### src/rtl/snn_pkg.sv
// Shared types and helpers for the spike event encoder.
// - NUM_CORES / NUM_NEURONS / IDX_W / FIFO_DEPTH / CNT_W : block dimensions
// - spike_evt_t  : one address event {core, neuron index}
// - enc_state_t  : scanner FSM states
// - lowest_set() : priority encoder returning the lowest set bit index
package snn_pkg;

  localparam int unsigned NUM_CORES   = 2;
  localparam int unsigned NUM_NEURONS = 256;
  localparam int unsigned IDX_W       = $clog2(NUM_NEURONS);
  localparam int unsigned FIFO_DEPTH  = 16;
  localparam int unsigned CNT_W       = 16;

  typedef struct packed {
    logic             core;
    logic [IDX_W-1:0] idx;
  } spike_evt_t;

  typedef enum logic [0:0] {ENC_IDLE, ENC_SCAN} enc_state_t;

  // Walk from the top down so the lowest set bit is the last one to win.
  // Returns 0 for an all-zero vector; callers test for zero separately.
  function automatic logic [IDX_W-1:0] lowest_set(input logic [NUM_NEURONS-1:0] vec);
    logic [IDX_W-1:0] idx;
    idx = '0;
    for (int i = NUM_NEURONS - 1; i >= 0; i--) begin
      if (vec[i]) idx = IDX_W'(i);
    end
    return idx;
  endfunction

endpackage

### src/rtl/spike_evt_fifo.sv
// Show-ahead event FIFO.
// - wb_clk_i / wb_rst_i : clock, asynchronous active-high reset
// - push / push_data    : write request and event; ignored when full
// - pop                 : read request; ignored when empty
// - pop_data            : event at the head (valid while !empty)
// - empty / full        : occupancy flags
module spike_evt_fifo
  import snn_pkg::*;
#(
  parameter int unsigned DEPTH = 16
) (
  input  logic       wb_clk_i,
  input  logic       wb_rst_i,
  input  logic       push,
  input  spike_evt_t push_data,
  input  logic       pop,
  output spike_evt_t pop_data,
  output logic       empty,
  output logic       full
);

  localparam int unsigned AW = $clog2(DEPTH);

  // Extra MSB on each pointer distinguishes full from empty.
  logic [AW:0] wr_ptr;
  logic [AW:0] rd_ptr;
  spike_evt_t  mem [DEPTH];
  logic        do_push;
  logic        do_pop;

  assign empty    = (wr_ptr == rd_ptr);
  assign full     = (wr_ptr[AW] != rd_ptr[AW]) && (wr_ptr[AW-1:0] == rd_ptr[AW-1:0]);
  assign do_push  = push && !full;
  assign do_pop   = pop && !empty;
  assign pop_data = mem[rd_ptr[AW-1:0]];

  always_ff @(posedge wb_clk_i or posedge wb_rst_i) begin
    if (wb_rst_i) begin
      wr_ptr <= '0;
      rd_ptr <= '0;
      // Cleared so the head output reads zero after reset.
      for (int i = 0; i < int'(DEPTH); i++) mem[i] <= '0;
    end else begin
      if (do_push) begin
        mem[wr_ptr[AW-1:0]] <= push_data;
        wr_ptr              <= wr_ptr + 1'b1;
      end
      if (do_pop) rd_ptr <= rd_ptr + 1'b1;
    end
  end

endmodule

### src/rtl/spike_event_encoder.sv
// Converts per-core spike vectors into a serial {core_id, neuron_idx} event stream.
// - wb_clk_i / wb_rst_i  : clock, asynchronous active-high reset
// - enable_calc_i[k]     : calc-step pulse; snapshots spike_neuron_k_i if core k is idle
// - spike_neuron_0/1_i   : per-core spike vectors, bit n = neuron n
// - evt_valid_o / evt_ready_i / evt_data_o : event stream, {core, idx}
// - frame_done_o[k]      : one-cycle pulse when core k's scan finishes
// - busy_o               : a snapshot is pending or the scanner is active
// - overrun_cnt_o        : saturating count of enable pulses dropped while pending
module spike_event_encoder
  import snn_pkg::*;
(
  input  logic                   wb_clk_i,
  input  logic                   wb_rst_i,
  input  logic [NUM_CORES-1:0]   enable_calc_i,
  input  logic [NUM_NEURONS-1:0] spike_neuron_0_i,
  input  logic [NUM_NEURONS-1:0] spike_neuron_1_i,
  output logic                   evt_valid_o,
  input  logic                   evt_ready_i,
  output logic [IDX_W:0]         evt_data_o,
  output logic [NUM_CORES-1:0]   frame_done_o,
  output logic                   busy_o,
  output logic [CNT_W-1:0]       overrun_cnt_o
);

  enc_state_t             state;
  logic                   act;
  logic                   last_core;
  logic [NUM_CORES-1:0]   pend;
  logic [NUM_NEURONS-1:0] snap     [NUM_CORES];
  logic [NUM_NEURONS-1:0] spike_in [NUM_CORES];

  logic [NUM_NEURONS-1:0] snap_act;
  logic [IDX_W-1:0]       scan_idx;
  logic                   scan_hit;
  logic                   scan_end;
  logic                   fifo_full;
  logic                   fifo_empty;
  logic                   push;
  spike_evt_t             push_evt;
  spike_evt_t             head_evt;

  logic [1:0]             drop_cnt;
  logic [CNT_W:0]         cnt_sum;
  logic [CNT_W-1:0]       cnt_next;

  assign spike_in[0] = spike_neuron_0_i;
  assign spike_in[1] = spike_neuron_1_i;

  assign snap_act = snap[act];
  assign scan_idx = lowest_set(snap_act);
  assign scan_hit = (state == ENC_SCAN) && (snap_act != '0);
  assign scan_end = (state == ENC_SCAN) && (snap_act == '0);
  assign push     = scan_hit && !fifo_full;
  assign push_evt = '{core: act, idx: scan_idx};

  // Both cores may drop a pulse on the same edge, so the increment is 0..2.
  assign drop_cnt = {1'b0, enable_calc_i[0] & pend[0]} + {1'b0, enable_calc_i[1] & pend[1]};
  assign cnt_sum  = {1'b0, overrun_cnt_o} + (CNT_W + 1)'(drop_cnt);
  assign cnt_next = cnt_sum[CNT_W] ? '1 : cnt_sum[CNT_W-1:0];

  assign busy_o      = (|pend) || (state != ENC_IDLE);
  assign evt_valid_o = !fifo_empty;
  assign evt_data_o  = head_evt;

  always_ff @(posedge wb_clk_i or posedge wb_rst_i) begin
    if (wb_rst_i) begin
      state         <= ENC_IDLE;
      act           <= 1'b0;
      last_core     <= 1'b1;
      pend          <= '0;
      frame_done_o  <= '0;
      overrun_cnt_o <= '0;
      for (int k = 0; k < int'(NUM_CORES); k++) snap[k] <= '0;
    end else begin
      frame_done_o  <= '0;
      overrun_cnt_o <= cnt_next;

      // A pending core is never re-captured, so this cannot race the scan clear below.
      for (int k = 0; k < int'(NUM_CORES); k++) begin
        if (enable_calc_i[k] && !pend[k]) begin
          snap[k] <= spike_in[k];
          pend[k] <= 1'b1;
        end
      end

      case (state)
        ENC_IDLE: begin
          if (|pend) begin
            // Both pending: alternate away from the core served last.
            act   <= (&pend) ? ~last_core : pend[1];
            state <= ENC_SCAN;
          end
        end
        ENC_SCAN: begin
          if (scan_end) begin
            frame_done_o[act] <= 1'b1;
            pend[act]         <= 1'b0;
            last_core         <= act;
            if (pend[~act]) act <= ~act;
            else state <= ENC_IDLE;
          end else if (push) begin
            snap[act][scan_idx] <= 1'b0;
          end
        end
        default: state <= ENC_IDLE;
      endcase
    end
  end

  spike_evt_fifo #(
    .DEPTH(FIFO_DEPTH)
  ) u_fifo (
    .wb_clk_i (wb_clk_i),
    .wb_rst_i (wb_rst_i),
    .push     (push),
    .push_data(push_evt),
    .pop      (evt_ready_i),
    .pop_data (head_evt),
    .empty    (fifo_empty),
    .full     (fifo_full)
  );

endmodule

### config.mk
export PLATFORM = ihp-sg13g2
export DESIGN_NAME = spike_event_encoder
export DESIGN_NICKNAME = d
export VERILOG_FILES = /design/src/rtl/snn_pkg.sv /design/src/rtl/spike_evt_fifo.sv /design/src/rtl/spike_event_encoder.sv
export SDC_FILE = /design/constraint.sdc
export NUM_CORES = 2
export LEC_CHECK = 0
export BUFFER_PORTS_ARGS = -buffer_cell sg13g2_buf_2
export CORE_MARGIN = 18
export CORE_UTILIZATION = 62
export CTS_CLUSTER_SIZE = 6
export DETAILED_ROUTE_END_ITERATION = 7
export PLACE_DENSITY = 0.86
export SLEW_MARGIN = 15
export SYNTH_ARGS = -nofsm -noshare
export SYNTH_HDL_FRONTEND = slang
export SYNTH_SLANG_ARGS = --single-unit
### constraint.sdc
create_clock -name wb_clk_i -period 30.5 [get_ports wb_clk_i]
set_clock_uncertainty 0.05 [all_clocks]
set_input_delay 6.1 -clock wb_clk_i [delete_from_list [all_inputs] [get_ports wb_clk_i]]
set_output_delay 6.1 -clock wb_clk_i [all_outputs]
set_load 0.02 [all_outputs]
==> flow_summary.html <==
<table>
<tr><th>Metric</th><th>Value</th></tr>
<tr><th colspan="2">Run status</th></tr>
<tr><td>Violated checks</td><td>max-fanout violations</td></tr>
<tr><td>Run status</td><td>finished, violations left</td></tr>
<tr><th colspan="2">Yosys</th></tr>
<tr><td>Dominant cells by area after synthesis</td><td>sg13g2_dfrbpq_1 46%, sg13g2_nand2_1 10%, sg13g2_a22oi_1 7.0%</td></tr>
<tr><td>Proportion of synthesized chip area in sequential cells</td><td>46.3%</td></tr>
<tr><td>Top post-synthesis cells by count</td><td>1033 x sg13g2_nand2_1, 689 x sg13g2_dfrbpq_1, 469 x sg13g2_a22oi_1</td></tr>
<tr><td>YS warnings</td><td>1</td></tr>
<tr><td>Commonest register cell after synthesis</td><td>sg13g2_dfrbpq_1</td></tr>
<tr><td>Fraction of post-synthesis cell area in the top cell type by area</td><td>46.3%</td></tr>
<tr><td>Register bit count reported by yosys</td><td>689</td></tr>
<tr><td>Post-synthesis cell count</td><td>4625</td></tr>
<tr><td>Net count after synthesis</td><td>5142</td></tr>
<tr><td>Most repeated cell in the gate-level netlist after synthesis</td><td>sg13g2_nand2_1</td></tr>
<tr><td>Netlist Area Pre-Place</td><td>72900 µm²</td></tr>
<tr><td>Yosys cell types</td><td>38</td></tr>
<tr><td>Avg Synthesized Cell Area</td><td>15.8 µm²</td></tr>
<tr><td>Largest area contributor in the synthesized netlist</td><td>sg13g2_dfrbpq_1</td></tr>
<tr><th colspan="2">Setup path</th></tr>
<tr><td>Reg2Reg Capture Point</td><td>snap[212]</td></tr>
<tr><td>CP startpoint</td><td>u_fifo.rd_ptr[0]</td></tr>
<tr><td>Category of cells accounting for the largest share of critical-path delay</td><td>buffers and inverters</td></tr>
<tr><td>Startpoint of the lowest-slack register-to-register path</td><td>act</td></tr>
<tr><td>Element type at the critical path end</td><td>output pin</td></tr>
<tr><td>Critical path cell sequence</td><td>buf_1 &gt; buf_1 &gt; buf_1 &gt; mux4_1 &gt; mux4_1 &gt; buf_2</td></tr>
<tr><td>Critical path launch point type</td><td>flop</td></tr>
<tr><td>Stages on the worst setup path</td><td>6</td></tr>
<tr><td>Data arrival time of the critical path</td><td>2640 ps</td></tr>
<tr><td>Delay of the slowest cell on the worst path</td><td>440 ps</td></tr>
<tr><td>Worst Reg-to-Reg Cells</td><td>22</td></tr>
<tr><td>Crit Path Category</td><td>reg -&gt; out</td></tr>
<tr><td>Standard cell with the maximum stage delay on the critical path</td><td>sg13g2_buf_1</td></tr>
<tr><td>R2r setup slk</td><td>25170 ps</td></tr>
<tr><td>Total buffers and inverters traversed by the critical path</td><td>4</td></tr>
<tr><td>Maximum fanout along the worst path</td><td>8</td></tr>
<tr><td>Req. time, crit path</td><td>24350 ps</td></tr>
<tr><td>Cell with the most instances on the worst path</td><td>sg13g2_buf_1</td></tr>
<tr><td>Critical Path Sink</td><td>evt_data_o[2]</td></tr>
<tr><th colspan="2">STA</th></tr>
<tr><td>Highest attainable clock frequency</td><td>0.114 GHz</td></tr>
<tr><td>Number of max-slew violations in the final report</td><td>0</td></tr>
<tr><td>Worst Max-Slew Pin Slew</td><td>743 ps</td></tr>
<tr><td>Summed negative setup slack over all endpoints</td><td>0 ps</td></tr>
<tr><td>Hold violation total from the final report</td><td>0</td></tr>
<tr><td>Setup repair after global routing missed its margin</td><td>false</td></tr>
<tr><td>Final worst-path setup slack</td><td>21710 ps</td></tr>
<tr><td>Final worst path period need</td><td>8800 ps</td></tr>
<tr><td>Rel. slew slack</td><td>70.4%</td></tr>
<tr><td>Max-fanout violation count</td><td>1</td></tr>
<tr><td>Number of setup violations in the final report</td><td>0</td></tr>
<tr><td>Final period utilization</td><td>28.8%</td></tr>
<tr><th colspan="2">Clock network</th></tr>
<tr><td>CTS Buf Count</td><td>164</td></tr>
<tr><td>Clock latency of the later-clocked register in the worst-skew pair</td><td>410 ps</td></tr>
<tr><td>Sink Count</td><td>689</td></tr>
<tr><td>Number of buffers between clock root and the deepest sink</td><td>4</td></tr>
<tr><td>Number of gates resized after CTS</td><td>0</td></tr>
<tr><td>Htree depth</td><td>5</td></tr>
<tr><td>CTS Hold Buffers Added</td><td>0</td></tr>
<tr><td>Clock slew seen by the registers of the worst setup and hold paths</td><td>20 ps</td></tr>
<tr><td>TritonCTS clock tree</td><td>built</td></tr>
<tr><td>Post CTS Setup Buffer Count</td><td>0</td></tr>
<tr><td>Cell at the root of the clock tree</td><td>sg13g2_buf_16</td></tr>
<tr><th colspan="2">Final layout</th></tr>
<tr><td>Layout filler cell count</td><td>4864</td></tr>
<tr><td>Area added between synthesis and finish</td><td>15.0%</td></tr>
<tr><td>Post-layout util</td><td>71.9%</td></tr>
<tr><td># diodes</td><td>0</td></tr>
<tr><td>Layout Nets</td><td>5843</td></tr>
<tr><td>Fraction of layout cells with a size suffix above 1</td><td>14.7%</td></tr>
<tr><th colspan="2">Global route</th></tr>
<tr><td>Wire length of the first global-routing pass</td><td>314000 µm</td></tr>
<tr><td>Initial antenna violation count</td><td>0</td></tr>
<tr><td>Number of global-route vias before repair</td><td>38800</td></tr>
<tr><td>Maximum number of pins on one net before global-route repair</td><td>17</td></tr>
<tr><td>Total track usage</td><td>19.2%</td></tr>
<tr><td>Total congestion overflow</td><td>0</td></tr>
<tr><th colspan="2">Route</th></tr>
<tr><td>Initial DRC Count</td><td>4547</td></tr>
<tr><td>Highest metal layer with signal wires</td><td>Metal5</td></tr>
<tr><td>Total number of vias</td><td>41300</td></tr>
<tr><td>Avg Vias per Cell</td><td>7.74</td></tr>
<tr><td>Detailed-route wire length</td><td>220000 µm</td></tr>
<tr><td>Wire length per cell after detailed routing</td><td>41.2 µm</td></tr>
<tr><td>Remaining DRCs</td><td>0</td></tr>
<tr><td>Remaining number of nets flagged by the antenna check after routing</td><td>0</td></tr>
<tr><td>Metal3 routed wirelength</td><td>94200 µm</td></tr>
<tr><td>Metal4 wire length</td><td>28200 µm</td></tr>
<tr><td>Wire length the detailed router placed on Metal2</td><td>96100 µm</td></tr>
<tr><td>Drt pass-1 iters</td><td>5</td></tr>
<tr><th colspan="2">Hold path</th></tr>
<tr><td>Worst min-delay path category</td><td>reg -&gt; reg</td></tr>
<tr><th colspan="2">Power</th></tr>
<tr><td>Combinational cell fraction of total power</td><td>21.9%</td></tr>
<tr><td>Clock network power share</td><td>34.5%</td></tr>
<tr><td>Part of the power in registers</td><td>43.6%</td></tr>
<tr><td>Cell internal power dissipation</td><td>0.00252 W</td></tr>
<tr><td>Max VDD drop</td><td>0.747 mV</td></tr>
<tr><td>Net switching share of the total power</td><td>27.3%</td></tr>
<tr><td>Switching pwr</td><td>0.000947 W</td></tr>
<tr><td>Pwr per Cell Area</td><td>41.4 nW/µm²</td></tr>
<tr><td>Leakage power</td><td>2720 nW</td></tr>
<tr><th colspan="2">Die</th></tr>
<tr><td># Taps</td><td>0</td></tr>
<tr><td>Starting utilization of the core area</td><td>62.6%</td></tr>
<tr><td>IO Pins</td><td>546</td></tr>
<tr><td>Height of the die</td><td>379 µm</td></tr>
<tr><td>Core area</td><td>116000 µm²</td></tr>
<tr><td>Full die area</td><td>143000 µm²</td></tr>
<tr><td>Die X</td><td>379 µm</td></tr>
<tr><td>Count of standard-cell rows</td><td>90</td></tr>
<tr><th colspan="2">Placement</th></tr>
<tr><td>Worst setup slack before clock tree synthesis</td><td>21580 ps</td></tr>
<tr><td>Number of input and output port buffers inserted</td><td>545</td></tr>
<tr><td>DP Wirelength</td><td>166000 µm</td></tr>
<tr><td>Final RePlAce weighted congestion</td><td>0.590</td></tr>
<tr><th colspan="2">Job</th></tr>
<tr><td>Maximum Capacitance Violations</td><td>0</td></tr>
</table>
## power groups by stage
stage	combinational [W]	clock (W)	sequential, W
2_1_floorplan	0.000548	0	0.00152
3_3_place_gp	0.000700	0	0.00150
3_5_place_dp	0.000717	0	0.00151
4_1_cts	0.000735	0.00118	0.00151
5_1_grt	0.000799	0.00122	0.00152
6_report	0.000761	0.00120	0.00151
## stage by stage
stage	hold WS, ps	instances	instance area, µm²	power, W
floorplan	212	4625	72900	0.00207
global route	250	5338	83800	0.00354
CTS	234	5338	83800	0.00342
global placement	221	5160	75700	0.00220
finish	234	5338	83800	0.00347
detailed placement	228	5160	75700	0.00223
## flip-flops by register name, summed over array words and instances, names as in the netlist
register       cells
snap             512
u_fifo.mem       144
overrun_cnt_o     16
u_fifo.rd_ptr      5
u_fifo.wr_ptr      5
frame_done_o       2
pend               2
act                1
last_core          1
state              1
## cell usage in the layout (no fill, tap or decap), types with 83 or more instances in the layout
| cell | instances |
|---|---|
| sg13g2_a21o_1 | 114 |
| sg13g2_a21oi_1 | 168 |
| sg13g2_a221oi_1 | 110 |
| sg13g2_a22oi_1 | 469 |
| sg13g2_and2_1 | 98 |
| sg13g2_buf_1 | 494 |
| sg13g2_buf_16 | 177 |
| sg13g2_buf_2 | 545 |
| sg13g2_dfrbpq_1 | 689 |
| sg13g2_inv_1 | 102 |
| sg13g2_mux2_1 | 87 |
| sg13g2_nand2_1 | 1033 |
| sg13g2_nor2_1 | 311 |
| sg13g2_nor2b_1 | 83 |
| sg13g2_nor3_1 | 212 |
| sg13g2_o21ai_1 | 217 |
## worst register-to-register path, delay by kind of cell, from the launching register on
family	cells	stage delay [ps]
buffers and inverters	11	2340
and+or+nand+nor	5	1490
AOI/OAI and AO/OA	6	1040
DFF	1	230
## cells by family (layout without fill, tap and decap cells)
logic type / Yosys count / count (layout) / synth area share, %
AO/OA/AOI/OAI: 1080 / 1080 / 16.0
XOR/XNOR: 25 / 25 / 0.498
buffers and inverters: 605 / 1318 / 8.54
flip-flops: 689 / 689 / 46.3
multiplexers: 132 / 132 / 4.52
AND/OR/NAND/NOR: 2094 / 2094 / 24.1
## area by class of cell
type                            count  area, µm²  share of cell area (%)
Inverter                          101        550                   0.656
Sequential cell                   689      33800                    40.3
Timing Repair Buffer             1039       8530                    10.2
Clock inverter                      1       5.44                 0.00650
Multi-Input combinational cell   3331      32900                    39.3
Clock buffer                      177       8030                    9.59
## worst min-delay path by stage
stage | endpoint | from | cells after the start | slack [ps]
4_1_cts | u_fifo.mem[45] | u_fifo.mem[45] | 2 | 230
3_3_place_gp | u_fifo.mem[108] | u_fifo.mem[108] | 2 | 220
5_1_grt | u_fifo.mem[35] | u_fifo.mem[35] | 2 | 250
2_1_floorplan | u_fifo.mem[135] | u_fifo.mem[135] | 2 | 210
3_5_place_dp | u_fifo.mem[45] | u_fifo.mem[45] | 2 | 230
6_report | u_fifo.mem[45] | u_fifo.mem[45] | 2 | 230
## layer usage
metal,track usage (%),vias to the layer above
Metal5,0.271,-
Metal1,-,18200
Metal3,29.3,3478
Metal4,3.55,130
Metal2,45.6,19600
Power figures use the tool's default switching activity.
